===== config.mk =====
export PLATFORM = ihp-sg13g2
export DESIGN_NAME = mem_stage
export DESIGN_NICKNAME = d
export VERILOG_FILES = /design/src/rtl/riscv_pkg.sv /design/src/rtl/mem_wb.sv /design/src/rtl/mem_stage.sv
export SDC_FILE = /design/constraint.sdc
export NUM_CORES = 1
export LEC_CHECK = 0
export BUFFER_PORTS_ARGS = -buffer_cell sg13g2_buf_2
export CAP_MARGIN = 0
export CORE_ASPECT_RATIO = 1.75
export CORE_MARGIN = 17
export CORE_UTILIZATION = 40
export CTS_CLUSTER_DIAMETER = 100
export CTS_CLUSTER_SIZE = 5
export DETAILED_ROUTE_END_ITERATION = 8
export MAX_ROUTING_LAYER = Metal4
export PLACE_DENSITY_LB_ADDON = 0.15
export SETUP_SLACK_MARGIN = 0.1
export SLEW_MARGIN = 20
export SYNTH_ARGS = -nofsm -noshare
export SYNTH_HDL_FRONTEND = slang
export SYNTH_SLANG_ARGS = --single-unit
export TNS_END_PERCENT = 20

===== constraint.sdc =====
create_clock -name clk -period 3.9 [get_ports clk]
set_input_delay 0.78 -clock clk [delete_from_list [all_inputs] [get_ports clk]]
set_output_delay 0.78 -clock clk [all_outputs]
set_load 0.02 [all_outputs]

===== src/rtl/riscv_pkg.sv =====
// Shared pipeline definitions: datapath widths, MEM-stage FSM states and the
// word-alignment helper used by the memory stage.
package riscv_pkg;

    localparam int unsigned XLEN       = 32;
    localparam int unsigned REG_ADDR_W = 5;

    typedef enum logic {
        IDLE = 1'b0,
        WAIT = 1'b1
    } mem_state_t;

    // Only the two low address bits decide word alignment.
    function automatic logic is_word_misaligned(input logic [1:0] addr_lo);
        return addr_lo != 2'b00;
    endfunction

endpackage


===== src/rtl/mem_wb.sv =====
// MEM/WB pipeline register. A bubble clears the control bits and holds the
// data fields; load captures a new entry, with read data captured separately.
module mem_wb
    import riscv_pkg::*;
(
    input  logic                  clk,
    input  logic                  reset,
    input  logic                  i_load,
    input  logic                  i_bubble,
    input  logic                  i_rdata_load,
    input  logic                  i_regwrite,
    input  logic                  i_memtoreg,
    input  logic [XLEN-1:0]       i_mem_rdata,
    input  logic [XLEN-1:0]       i_alu_result,
    input  logic [REG_ADDR_W-1:0] i_rd,
    output logic                  o_regwrite,
    output logic                  o_memtoreg,
    output logic [XLEN-1:0]       o_mem_rdata,
    output logic [XLEN-1:0]       o_alu_result,
    output logic [REG_ADDR_W-1:0] o_rd
);

    logic                  r_regwrite;
    logic                  r_memtoreg;
    logic [XLEN-1:0]       r_mem_rdata;
    logic [XLEN-1:0]       r_alu_result;
    logic [REG_ADDR_W-1:0] r_rd;

    always_ff @(posedge clk) begin
        if (reset) begin
            r_regwrite   <= 1'b0;
            r_memtoreg   <= 1'b0;
            r_mem_rdata  <= '0;
            r_alu_result <= '0;
            r_rd         <= '0;
        end else if (i_bubble) begin
            r_regwrite   <= 1'b0;
            r_memtoreg   <= 1'b0;
        end else if (i_load) begin
            r_regwrite   <= i_regwrite;
            r_memtoreg   <= i_memtoreg;
            r_alu_result <= i_alu_result;
            r_rd         <= i_rd;
            if (i_rdata_load) begin
                r_mem_rdata <= i_mem_rdata;
            end
        end
    end

    assign o_regwrite   = r_regwrite;
    assign o_memtoreg   = r_memtoreg;
    assign o_mem_rdata  = r_mem_rdata;
    assign o_alu_result = r_alu_result;
    assign o_rd         = r_rd;

endmodule


===== src/rtl/mem_stage.sv =====
// Pipeline MEM stage: issues data-memory requests, stalls the pipeline while a
// request is outstanding, flags illegal/misaligned accesses and feeds MEM/WB.
module mem_stage
    import riscv_pkg::*;
#(
    parameter int unsigned ALIGN_CHECK = 1
) (
    input  logic                  clk,
    input  logic                  reset,
    input  logic                  RegWrite_in,
    input  logic                  MemRead_in,
    input  logic                  MemWrite_in,
    input  logic                  MemToReg_in,
    input  logic [XLEN-1:0]       alu_result_in,
    input  logic [XLEN-1:0]       rs2_data_in,
    input  logic [REG_ADDR_W-1:0] rd_in,
    output logic                  dmem_valid,
    output logic                  dmem_we,
    output logic [XLEN-1:0]       dmem_addr,
    output logic [XLEN-1:0]       dmem_wdata,
    input  logic                  dmem_ready,
    input  logic [XLEN-1:0]       dmem_rdata,
    output logic                  stall,
    output logic                  fault,
    output logic                  RegWrite,
    output logic                  MemToReg,
    output logic [XLEN-1:0]       mem_rdata,
    output logic [XLEN-1:0]       alu_result,
    output logic [REG_ADDR_W-1:0] rd,
    output logic [XLEN-1:0]       stall_count
);

    mem_state_t r_state;
    mem_state_t w_next_state;

    logic                  r_lat_we;
    logic                  r_lat_re;
    logic                  r_lat_regwrite;
    logic                  r_lat_memtoreg;
    logic [XLEN-1:0]       r_lat_addr;
    logic [XLEN-1:0]       r_lat_wdata;
    logic [REG_ADDR_W-1:0] r_lat_rd;

    logic            r_fault;
    logic [XLEN-1:0] r_stall_count;

    logic w_mem_op;
    logic w_illegal;
    logic w_misaligned;

    logic                  w_dmem_valid;
    logic                  w_dmem_we;
    logic [XLEN-1:0]       w_dmem_addr;
    logic [XLEN-1:0]       w_dmem_wdata;
    logic                  w_stall;
    logic                  w_latch;
    logic                  w_fault_set;
    logic                  w_wb_load;
    logic                  w_wb_bubble;
    logic                  w_wb_rdata_load;
    logic                  w_wb_regwrite;
    logic                  w_wb_memtoreg;
    logic [XLEN-1:0]       w_wb_alu_result;
    logic [REG_ADDR_W-1:0] w_wb_rd;

    assign w_mem_op     = MemRead_in ^ MemWrite_in;
    assign w_illegal    = MemRead_in & MemWrite_in;
    assign w_misaligned = (ALIGN_CHECK != 0) && w_mem_op
                          && is_word_misaligned(alu_result_in[1:0]);

    // Combinational outputs are gated by reset so nothing is requested or
    // stalled in the reset cycle, including when reset abandons a WAIT.
    always_comb begin
        w_next_state    = r_state;
        w_dmem_valid    = 1'b0;
        w_dmem_we       = 1'b0;
        w_dmem_addr     = alu_result_in;
        w_dmem_wdata    = rs2_data_in;
        w_stall         = 1'b0;
        w_latch         = 1'b0;
        w_fault_set     = 1'b0;
        w_wb_load       = 1'b0;
        w_wb_bubble     = 1'b0;
        w_wb_rdata_load = 1'b0;
        w_wb_regwrite   = RegWrite_in;
        w_wb_memtoreg   = MemToReg_in;
        w_wb_alu_result = alu_result_in;
        w_wb_rd         = rd_in;
        if (!reset) begin
            case (r_state)
                IDLE: begin
                    if (w_illegal || w_misaligned) begin
                        w_fault_set = 1'b1;
                        w_wb_bubble = 1'b1;
                    end else if (w_mem_op) begin
                        w_dmem_valid = 1'b1;
                        w_dmem_we    = MemWrite_in;
                        if (dmem_ready) begin
                            w_wb_load       = 1'b1;
                            w_wb_rdata_load = MemRead_in;
                        end else begin
                            w_stall      = 1'b1;
                            w_latch      = 1'b1;
                            w_wb_bubble  = 1'b1;
                            w_next_state = WAIT;
                        end
                    end else begin
                        w_wb_load = 1'b1;
                    end
                end
                WAIT: begin
                    w_dmem_valid    = 1'b1;
                    w_dmem_we       = r_lat_we;
                    w_dmem_addr     = r_lat_addr;
                    w_dmem_wdata    = r_lat_wdata;
                    w_wb_regwrite   = r_lat_regwrite;
                    w_wb_memtoreg   = r_lat_memtoreg;
                    w_wb_alu_result = r_lat_addr;
                    w_wb_rd         = r_lat_rd;
                    if (dmem_ready) begin
                        w_wb_load       = 1'b1;
                        w_wb_rdata_load = r_lat_re;
                        w_next_state    = IDLE;
                    end else begin
                        w_stall     = 1'b1;
                        w_wb_bubble = 1'b1;
                    end
                end
                default: w_next_state = IDLE;
            endcase
        end
    end

    always_ff @(posedge clk) begin
        if (reset) begin
            r_state <= IDLE;
        end else begin
            r_state <= w_next_state;
        end
    end

    always_ff @(posedge clk) begin
        if (reset) begin
            r_lat_we       <= 1'b0;
            r_lat_re       <= 1'b0;
            r_lat_regwrite <= 1'b0;
            r_lat_memtoreg <= 1'b0;
            r_lat_addr     <= '0;
            r_lat_wdata    <= '0;
            r_lat_rd       <= '0;
        end else if (w_latch) begin
            r_lat_we       <= MemWrite_in;
            r_lat_re       <= MemRead_in;
            r_lat_regwrite <= RegWrite_in;
            r_lat_memtoreg <= MemToReg_in;
            r_lat_addr     <= alu_result_in;
            r_lat_wdata    <= rs2_data_in;
            r_lat_rd       <= rd_in;
        end
    end

    // Fault is presented alongside the bubble it creates in MEM/WB.
    always_ff @(posedge clk) begin
        if (reset) begin
            r_fault       <= 1'b0;
            r_stall_count <= '0;
        end else begin
            r_fault <= w_fault_set;
            if (w_stall && (r_stall_count != '1)) begin
                r_stall_count <= r_stall_count + 1'b1;
            end
        end
    end

    mem_wb u_mem_wb (
        .clk          (clk),
        .reset        (reset),
        .i_load       (w_wb_load),
        .i_bubble     (w_wb_bubble),
        .i_rdata_load (w_wb_rdata_load),
        .i_regwrite   (w_wb_regwrite),
        .i_memtoreg   (w_wb_memtoreg),
        .i_mem_rdata  (dmem_rdata),
        .i_alu_result (w_wb_alu_result),
        .i_rd         (w_wb_rd),
        .o_regwrite   (RegWrite),
        .o_memtoreg   (MemToReg),
        .o_mem_rdata  (mem_rdata),
        .o_alu_result (alu_result),
        .o_rd         (rd)
    );

    assign dmem_valid  = w_dmem_valid;
    assign dmem_we     = w_dmem_we;
    assign dmem_addr   = w_dmem_addr;
    assign dmem_wdata  = w_dmem_wdata;
    assign stall       = w_stall;
    assign fault       = r_fault;
    assign stall_count = r_stall_count;

endmodule

==> After elaboration in Yosys (flattened, before gate mapping) <==
Cells that the tools add are included.
{ "word_totals": {"output_inout_bits": 171, "inputBits": 108, "regBits": 178} }
{ "classes": {"mux": 37, "n_eq_ne": 1, "addsub": 1, "n_reduce_logical": 8, "bitwise": 4} }
{ "op_table": {"columns": ["op", "n"], "rows": [
  ["32-bit two-way mux", 4],
  ["32-bit by 1-bit adder with 32-bit output, second input constant", 1],
  ["32-bit != test, second input constant", 1],
  ["1-bit two-way mux", 26],
  ["1-bit one-hot mux with 2 select lines", 6],
  ["5-bit two-way mux", 1],
  ["2-bit OR reduction", 2],
  ["3-bit AND reduction", 1],
  ["1-bit logical AND", 2],
  ["1-bit inverter", 2],
  ["2-bit AND reduction", 1],
  ["2-bit nonzero test", 1],
  ["1-bit AND", 1],
  ["1-bit logical OR", 1],
  ["1-bit XOR", 1]
]} }

==> Longest topological paths before layout <==
Gate-level depths: netlist (run 1).
{ "depth": {"ltp_word": 8, "mapped_depth": 9, "ltp_nobuf": 5} }

==> Hierarchy <==
From an unflattened synthesis (run 1), not the netlist that was laid out.
{ "hier_totals": {"cells_unflattened": 960, "hier_area_um2": 16498.2} }
{ "modules_own_cells": {"columns": ["module", "area_per_inst_um2", "seq_area_each_um2", "cells_each", "n_inst"], "rows": [
  ["mem_stage", 10704.8, 5241.8, 644, 1],
  ["mem_wb", 5793.4, 3478.2, 316, 1]
]} }

==> Worst setup path before layout (run 1) <==
Ideal clock, no wire load.
{ "synth_path": {"kind": "input to output", "from": "in reset", "to": "out dmem_addr[0]", "path_slack_ns": 1.546, "stages": 5, "arrival_time_ns": 1.574, "path_cell_list": "buf_1 nor2b_1 buf_1 buf_1 mux2_1"} }
{ "synth_via": {"elab_chain_len": 1} }
{ "synth_lines": {"columns": ["element", "line", "source"], "rows": [
  ["from (decl)", "mem_stage.sv:9", "input logic reset,"],
  ["32-bit two-way mux", "mem_stage.sv:89", "if (!reset) begin"],
  ["to (decl)", "mem_stage.sv:19", "output logic [XLEN-1:0] dmem_addr,"]
]} }
No other way between the ends.

==> Final worst setup path (run 1) <==
{ "layout_path": {"from": "in reset", "to": "out dmem_addr[11]"} }
The elaborated chain is that of the path after synthesis.

==> results of run 1 <==
final timing paths:
check / endpoint / cells past startpoint / from
worst min-delay path: u_mem_wb.o_alu_result[20] / 2 / u_mem_wb.o_alu_result[20]
worst max-delay path: dmem_addr[11] / 6 / reset
worst min register to register: u_mem_wb.o_alu_result[20] / 2 / u_mem_wb.o_alu_result[20]
worst max register to register: stall_count[20] / 6 / r_state
kinds of logic after synthesis:
| family | after synthesis |
|---|---|
| and+or+nand+nor | 428 |
| DFF | 178 |
| AOI/OAI and AO/OA | 167 |
| muxes | 123 |
| buffers and inverters | 112 |
| xor gates and xnor gates | 1 |
| other | 1 |
flip-flops by register name, summed over array words and instances, names as in the netlist, 5 cells and up:
name and flops:
r_lat_addr 32, u_mem_wb.o_mem_rdata 32, r_lat_rd 5, r_lat_wdata 32, stall_count 32, u_mem_wb.o_alu_result 32, u_mem_wb.o_rd 5
where the power goes:
part / internal, mW / total [mW] / switching [mW]
clock: 1.23 / 1.83 / 0.599
combinational: 0.128 / 0.314 / 0.186
sequential: 2.52 / 2.54 / 0.0151
layout by cell type (no fill, tap or decap), types with 2 or more instances in the layout:
| cell type | synthesis | layout |
|---|---|---|
| buf_2 | 28 | 278 |
| nand2_1 | 215 | 215 |
| dfrbpq_1 | 178 | 178 |
| tiehi | 1 | 178 |
| a21oi_1 | 152 | 152 |
| mux2_1 | 123 | 123 |
| buf_1 | 45 | 108 |
| nor3_1 | 88 | 88 |
| nor2_1 | 34 | 34 |
| buf_8 | 8 | 33 |
| inv_1 | 14 | 28 |
| nor2b_1 | 23 | 23 |
| buf_16 | 0 | 16 |
| nand3_1 | 11 | 11 |
| o21ai_1 | 10 | 10 |
| and4_1 | 9 | 9 |
| nor3_2 | 9 | 9 |
| nand4_1 | 8 | 8 |
| nor4_1 | 7 | 7 |
| and3_1 | 6 | 6 |
| and2_1 | 6 | 6 |
| nor4_2 | 5 | 5 |
| a22oi_1 | 3 | 3 |
| or2_1 | 2 | 2 |
| nand2b_1 | 2 | 2 |
| a21o_1 | 2 | 2 |
metrics by stage:
| step | utilization (%) | hold slack, ns | cell area [um^2] | setup slack (ns) |
|---|---|---|---|---|
| 4_1_cts | 52.6 | 0.293 | 22400 | 0.972 |
| 6_report | 52.6 | 0.289 | 22400 | 0.976 |
| 5_1_grt | 52.6 | 0.308 | 22400 | 0.882 |
| 3_3_place_gp | 48.9 | 0.280 | 20800 | 0.996 |
| 2_1_floorplan | - | 0.265 | 18500 | 1.55 |
| 3_5_place_dp | 48.9 | 0.285 | 20800 | 0.970 |
tightest hold or removal path, delay by kind of cell, from the launching register on:
kind	cells	cell delay, ns
AO/OA/AOI/OAI	1	0.04
flip-flops	1	0.17
AND/OR/NAND/NOR	1	0.04
layout make-up:
| cell class | count | area (um^2) | share of cell area [%] |
|---|---|---|---|
| clock buffers | 49 | 1500 | 6.71 |
| tie cells | 178 | 1290 | 5.76 |
| repair buffers | 386 | 3310 | 14.7 |
| multi-input cells | 719 | 7440 | 33.2 |
| clock inverters | 14 | 76.2 | 0.340 |
| inverters | 14 | 76.2 | 0.340 |
| flip-flops and latches | 178 | 8720 | 38.9 |
routing by layer:
metal   GRT usage (%)  vias up  wire length [um]
Metal1              -     4465                 -
Metal3           13.7      116             17300
Metal2           23.4     3729             21300
Metal5              -        -                 0
Metal4         0.0676        0              1070
==> results_dict.tcl, run 1 <==
set metrics [dict create \
    run_status "finished with violations" \
    violations "fanout limit" \
    core_area_um2 42600 \
    synth_compound_area_share_pct 8.85 \
    path_buf_inv 4 \
    clock-skew-final_ns 0.0111 \
    cts_root_buf "buf_8" \
    required_ns 3.12 \
    ys_warn_count 1 \
    synth_comb_area_leader "simple AND/OR/NAND/NOR gates" \
    ys_types 30 \
    drc 0 \
    startpoint_type "input pin" \
    finalSetupViolCount 0 \
    final_cells 1538 \
    synth_area_leaders "dfrbpq_1 51%, mux2_1 13%, nand2_1 9.0%, a21oi_1 8.0%, nor3_1 4.6%" \
    cts_num_sinks 178 \
    tightest_slew_ns 0.820 \
    insertion_delay_ns 0.39 \
    fp-row-count 72 \
    place_inst 1475 \
    report.final.slew_viol_count 0 \
    ant_nets 0 \
    synth_top_area_share_pct 50.5 \
    peakVddDrop_mv 3.19 \
    r2r_setup_slack_ns 1.75 \
    num_tap_cells 0 \
    cp_slowest_cell "nor2b_1" \
    ys_seq_area_share_pct 50.5 \
    cts_buffers 49 \
    cp_max_fo 8 \
    start_util_pct 40.5 \
    fin_setup_tns_ns 0 \
    grt_max_degree 17 \
    p_leak_nw 1360 \
    endpoint_kind "primary output" \
    globalplace.congestion 0.708 \
    synth_common_cells "215 x nand2_1, 178 x dfrbpq_1, 152 x a21oi_1, 123 x mux2_1, 88 x nor3_1" \
    worst_ep_arrival_time_ns 2.14 \
    total_power_mw 4.68 \
    period_share_pct 75.0 \
    grt_pass1_vias 8621 \
    cpLargestDelayFamily "buffers and inverters" \
    fill_cells 2504 \
    io_buffers 278 \
    syn_area_um2 17300 \
    grt_pass1_wl_um 60400 \
    worstPathCellList "buf_2 -> nor2b_1 -> buf_1 -> buf_1 -> mux2_1 -> buf_2" \
    power.density_nw_per_um2 209 \
    cts_setup_buffers 0 \
    viasPerCell 5.40 \
    synth_cells 1010 \
    critical_path_class "input pin to primary output" \
    maxCapViolCount 0 \
    dieArea_um2 59000 \
    yosysTopAreaCell "dfrbpq_1" \
    ys_ff_latch 178 \
    drive_gt1_share_pct 22.2 \
    muxShareOfSynthArea_pct 12.9 \
    relSlewSlack_pct 67.3 \
    cts.clk_slew.worst_paths_ns 0.03 \
    hold_class "flop to flop" \
    yosys.area_share.simple_pct 21.3 \
    rsz0062_at_grt "no" \
    wl_per_cell_um 25.8 \
    htree_levels 5 \
    cts_tree "done" \
    cts_resized 0 \
    drt-pass1-iter-count 4 \
    cts_hold_buf 0 \
    antennaDiodeCount 0 \
    place_hpwl_um 31900 \
    yosysMostFrequentCell "nand2_1" \
    critPathMaxStageDelay_ns 0.38 \
    final_hold_viol_count 0 \
    ys.flop_type "dfrbpq_1" \
    drtIter0Drc 425 \
    clock.fmax_ghz 0.342 \
    io_pins 279 \
    period_minus_slack_ns 2.92 \
    die_h_um 309 \
    wl_um 39700 \
    die_w_um 191 \
    area_growth_pct 29.9 \
    drv_fanout 1 \
    vias 8310 \
    syn_avg_cell_area_um2 17.1 \
    grt_overflow 0 \
    cts_max_path_buffers 3 \
    synth-xor-area-share_pct 0.0841 \
    antenna_found_initial 0 \
    grt_usage_pct 12.5 \
    nets 1634 \
]
Power figures use the tool's default switching activity.
==> run 2, diff against run 1 <==
Clock period 3.9 ns to 2.4 ns, I/O delays scaled along.
==> run 2 against run 1 <==
Net effect: the run still ends with fanout limit unresolved; flip-flop and latch count is the same; via count shrank 0.42%; sequential power grew 62%; total power grew 63%; routed wire length grew 0.82%; clock power grew 63%; clock-buffer cell count is the same; hold slack lost 0.019 ns; non-clock buffer count grew 12; first-iteration DRC count shrank 7.1%; sequential share of layout area shrank 0.21 points; final cell count grew 0.78%; largest cell class unchanged; largest power group unchanged.
==> results_dict.tcl, run 2 (same netlist as run 1, synthesis figures left out) <==
set metrics [dict create \
    wl_um 40000 \
    cts_max_path_buffers 3 \
    whs_ns 0.270 \
    final_common_cell "buf_2" \
    grt_overflow 0 \
    antennaDiodeCount 0 \
    place_hpwl_um 32200 \
    run_status "finished with violations" \
    drt-pass1-iter-count 4 \
    fp-row-count 72 \
    critPathMaxStageDelay_ns 0.24 \
    cp_slowest_cell "dfrbpq_1" \
    area_growth_pct 30.6 \
    cts_root_buf "buf_8" \
    insertion_delay_ns 0.38 \
    place_ws_ns 0.277 \
    final_cells 1550 \
    period_minus_slack_ns 2.13 \
    drv_fanout 1 \
    combPwrFrac_pct 6.8 \
    p_sw_share_pct 17.1 \
    htree_levels 5 \
    cpLargestDelayFamily "buffers and inverters" \
    start_util_pct 40.5 \
    grt_usage_pct 12.6 \
    drtIter0Drc 395 \
    crit_start "r_state" \
    antenna_found_initial 0 \
    p_int_mw 6.31 \
    wl_metal3_um 17400 \
    globalplace.congestion 0.707 \
    clock.fmax_ghz 0.470 \
    pwr-share-clk_pct 39.1 \
    drive_gt1_share_pct 23.0 \
    cts.clk_slew.worst_paths_ns 0.03 \
    ant_nets 0 \
    hold_class "input pin to flop" \
    io_buffers 278 \
    final_cell_mix "292 x buf_2, 215 x nand2_1, 178 x dfrbpq_1, 178 x tiehi, 152 x a21oi_1" \
    rsz0062_at_grt "no" \
    worst_ep_arrival_time_ns 1.65 \
    viasPerCell 5.34 \
    cp_max_fo 8 \
    grt_pass1_wl_um 60600 \
    drc 0 \
    cts_tree "done" \
    critical_path_class "flop to primary output" \
    core_area_um2 42600 \
    cts_hold_buf 0 \
    startpoint_type "flop" \
    p_leak_nw 1360 \
    num_tap_cells 0 \
    cts_buffers 49 \
    vias 8275 \
    finalSetupViolCount 0 \
    wl_metal4_um 726 \
    endpoint_kind "primary output" \
    relSlewSlack_pct 84.5 \
    peakVddDrop_mv 4.33 \
    required_ns 1.92 \
    dieArea_um2 59000 \
    wirelength_metal2_um 21800 \
    report.final.slew_viol_count 0 \
    min_from "dmem_rdata[21]" \
    path_buf_inv 4 \
    power.density_nw_per_um2 338 \
    grt_pass1_vias 8722 \
    cp_common_cell "buf_2" \
    die_h_um 309 \
    io_pins 279 \
    fin_ws_ns 0.272 \
    maxCapViolCount 0 \
    cts_num_sinks 178 \
    worstPathCellList "nor2b_2 -> buf_2 -> buf_2 -> buf_2 -> mux2_1 -> buf_2" \
    period_share_pct 88.6 \
    grt_max_degree 17 \
    p_sw_mw 1.31 \
    place_inst 1487 \
    tightest_slew_ns 0.388 \
    seqPwrFrac_pct 54.1 \
    fin_setup_tns_ns 0 \
    clock-skew-final_ns 0.00610 \
    nets 1646 \
    die_w_um 191 \
    final_hold_viol_count 0 \
    violations "fanout limit" \
    wl_per_cell_um 25.8 \
    rr_startpoint "stall_count[2]" \
]
## run 2: cell types whose count changed in the layout (fill, tap and decap cells not counted), sizes merged
cell,before,now
buf,435,447
## run 2: final cells by class
| type | instances | area [um^2] |
|---|---|---|
| Inverter | 14 | 76.2 |
| Fill cell | 2482 | 20000 |
| Timing Repair Buffer | 398 | 3430 |
| Clock inverter | 14 | 76.2 |
| Multi-Input combinational cell | 719 | 7450 |
| Tie cell | 178 | 1290 |
| Clock buffer | 49 | 1500 |
| Sequential cell | 178 | 8720 |
## run 2: power groups by stage
stage | combinational [mW] | clock (mW) | sequential [mW]
3_5_place_dp | 0.519 | 0 | 4.16
4_1_cts | 0.521 | 3.02 | 4.12
6_report | 0.518 | 2.98 | 4.12
5_1_grt | 0.574 | 3.17 | 4.13
2_1_floorplan | 0.281 | 0 | 4.18
3_3_place_gp | 0.516 | 0 | 4.16
## run 2: layer usage
metal	up-vias	part of all wire (%)	GRT usage (%)
Metal1	4487	-	-
Metal3	79	44	14.0
Metal4	0	1.8	0.120
Metal2	3709	55	23.2
Metal5	-	0	-
## run 2: what timing repair did
| action | in CTS | in global routing |
|---|---|---|
| setup buffers | 0 | 0 |
| endpoints found under the hold margin | 0 | 0 |
| endpoints found under the setup margin | 0 | 20 |
| resized for setup | 0 | 1 |
## run 2: path summary, 6_finish.rpt
path | to | slack [ns] | depth (start not counted)
max | dmem_wdata[20] | 0.27 | 6
min | u_mem_wb.o_mem_rdata[21] | 0.27 | 3
max reg2reg | stall_count[12] | 0.69 | 6
min reg2reg | u_mem_wb.o_alu_result[20] | 0.29 | 2
## run 2: per-stage QoR
stage / utilization, % / area, um^2 / power (mW)
global route: 52.9 / 22500 / 7.87
global placement: 49.2 / 21000 / 4.67
floorplan: - / 18500 / 4.46
finish: 52.9 / 22500 / 7.62
CTS: 52.9 / 22500 / 7.67
detailed placement: 49.2 / 21000 / 4.68
## run 2: worst register-to-register path, stage delays in order (launching register included)
cell and delay (ns):
dfrbpq_1 0.23, and4_1 0.23, and3_1 0.21, nand2b_1 0.20, buf_1 0.19, nor4_1 0.31
mux2_1 0.23
==> run 3, diff against run 2 <==
Settings changed: PLACE_DENSITY from default to 0.67, PLACE_DENSITY_LB_ADDON 0.15 to default.
==> run 3 against run 2 <==
Net effect: the flow still finishes with violations (fanout limit); global-route usage is 0.38 points lower; sequential share of layout area about the same; final cell count decreased by 0.19%; worst setup slack gained 0.053 ns; clock-buffer cell count is the same; routed wire length is 2.2% lower; maximum frequency is 2.5% higher; total power about the same; die area stayed put; clock power about the same; critical endpoint is now dmem_addr[14].
==> results_dict.tcl, run 3 (same netlist as run 1, synthesis figures left out) <==
set metrics [dict create \
    cts_tree "done" \
    cts_hold_buf 0 \
    violations "fanout limit" \
    vias 8243 \
    worst_ep_arrival_time_ns 1.59 \
    grt_pass1_wl_um 59600 \
    grt_pass1_vias 8844 \
    cp_max_fo 8 \
    required_ns 1.92 \
    cts_buffers 49 \
    rr_startpoint "r_state" \
    wl_um 39100 \
    fill_cells 2471 \
    rsz0062_at_grt "no" \
    fp-row-count 72 \
    htree_levels 5 \
    period_share_pct 86.5 \
    core_area_um2 42600 \
    whs_endpoint "u_mem_wb.o_mem_rdata[2]" \
    viasPerCell 5.33 \
    worstPathCellList "nor2b_1 -> buf_1 -> buf_1 -> mux2_1 -> buf_2" \
    period_minus_slack_ns 2.07 \
    grt_use_metal3_pct 13.6 \
    drtIter0Drc 368 \
    ant_nets 0 \
    finalSetupViolCount 0 \
    run_status "finished with violations" \
    tightest_slew_ns 0.373 \
    drv_fanout 1 \
    nets 1643 \
    wl_per_cell_um 25.3 \
    die_h_um 309 \
    cpLargestDelayFamily "buffers and inverters" \
    critPathMaxStageDelay_ns 0.28 \
    endpoint_kind "primary output" \
    drt-pass1-iter-count 4 \
    antennaDiodeCount 0 \
    dieArea_um2 59000 \
    die_w_um 191 \
    relSlewSlack_pct 85.1 \
    peakVddDrop_mv 6.04 \
    final_common_cell "buf_2" \
    grt_usage_pct 12.2 \
    final_cell_mix "282 x buf_2, 215 x nand2_1, 178 x dfrbpq_1, 178 x tiehi, 152 x a21oi_1" \
    clock.fmax_ghz 0.482 \
    r2r_setup_slack_ns 0.62 \
    cts_setup_buffers 0 \
    antenna_found_initial 0 \
    clock-skew-final_ns 0.00691 \
    hold_class "input pin to flop" \
    place_ws_ns 0.355 \
    startpoint_type "flop" \
    cts_resized 0 \
    power.density_nw_per_um2 338 \
    cp_slowest_cell "buf_1" \
    use_metal4_pct 0.526 \
    fin_setup_tns_ns 0 \
    area_growth_pct 30.4 \
    fin_ws_ns 0.325 \
    final_hold_viol_count 0 \
    p_leak_nw 1360 \
    num_tap_cells 0 \
    place_inst 1484 \
    io_pins 279 \
    cts_root_buf "buf_8" \
    drive_gt1_share_pct 22.4 \
    drc 0 \
    io_buffers 278 \
    grt_max_degree 17 \
    reg2reg_depth 8 \
    grt_overflow 0 \
    grt_most_used_layer "Metal2" \
    globalplace.congestion 0.699 \
    path_buf_inv 3 \
    cts.clk_slew.worst_paths_ns 0.03 \
    start_util_pct 40.5 \
    whs_path_depth 3 \
    maxCapViolCount 0 \
    final_cells 1547 \
    total_power_mw 7.61 \
    report.final.slew_viol_count 0 \
    min_from "dmem_rdata[2]" \
    critical_path_class "flop to primary output" \
    insertion_delay_ns 0.38 \
    cp_common_cell "buf_1" \
    place_hpwl_um 31600 \
    use_metal2_pct 22.0 \
    reg2reg_to "u_mem_wb.o_alu_result[12]" \
    cts_num_sinks 178 \
    cts_max_path_buffers 3 \
]
-- run 3: cell count changes in the layout (fill, tap and decap cells not counted), sizes merged --
cell,delta
buf,-3
-- run 3: cell type report --
type	instances	area, um^2	share of cell area (%)
tie cells	178	1290	5.74
repair buffers	395	3400	15.1
clock inverters	14	76.2	0.338
multi-input cells	719	7440	33.1
inverters	14	76.2	0.338
clock buffers	49	1500	6.68
flip-flops and latches	178	8720	38.7
-- run 3: tightest hold or removal path: stages --
cell and delay [ns]:
buf_2 0.06, nand2_1 0.03, a21oi_1 0.05
-- run 3: how the worst max path moves through the flow --
stage                     cells past startpoint    start            end
after global routing                          8  r_state        dmem_we
after detailed placement                      6    reset  dmem_addr[14]
after global placement                        6    reset  dmem_addr[14]
final                                         5  r_state  dmem_addr[14]
after CTS                                     5  r_state  dmem_addr[14]
after floorplan                               5    reset   dmem_addr[0]
-- run 3: through the flow --
step / utilization, % / area, um^2 / hold slack (ns)
finish: 52.9 / 22500 / 0.273
detailed placement: 49.2 / 20900 / 0.283
global route: 52.9 / 22500 / 0.232
floorplan: - / 18500 / 0.265
global placement: 49.2 / 20900 / 0.280
CTS: 52.9 / 22500 / 0.240
-- run 3: power by group --
part	switching (mW)	total (mW)	internal, mW
Combinational	0.305	0.516	0.211
Sequential	0.0251	4.13	4.10
Clock	0.973	2.97	2.00
Total	1.30	7.61	6.31
-- run 3: routing by layer --
layer / vias to the layer above / wire length [um]
Metal5: - / 0
Metal4: 0 / 1040
Metal3: 91 / 16900
Metal2: 3668 / 21200
Metal1: 4484 / -
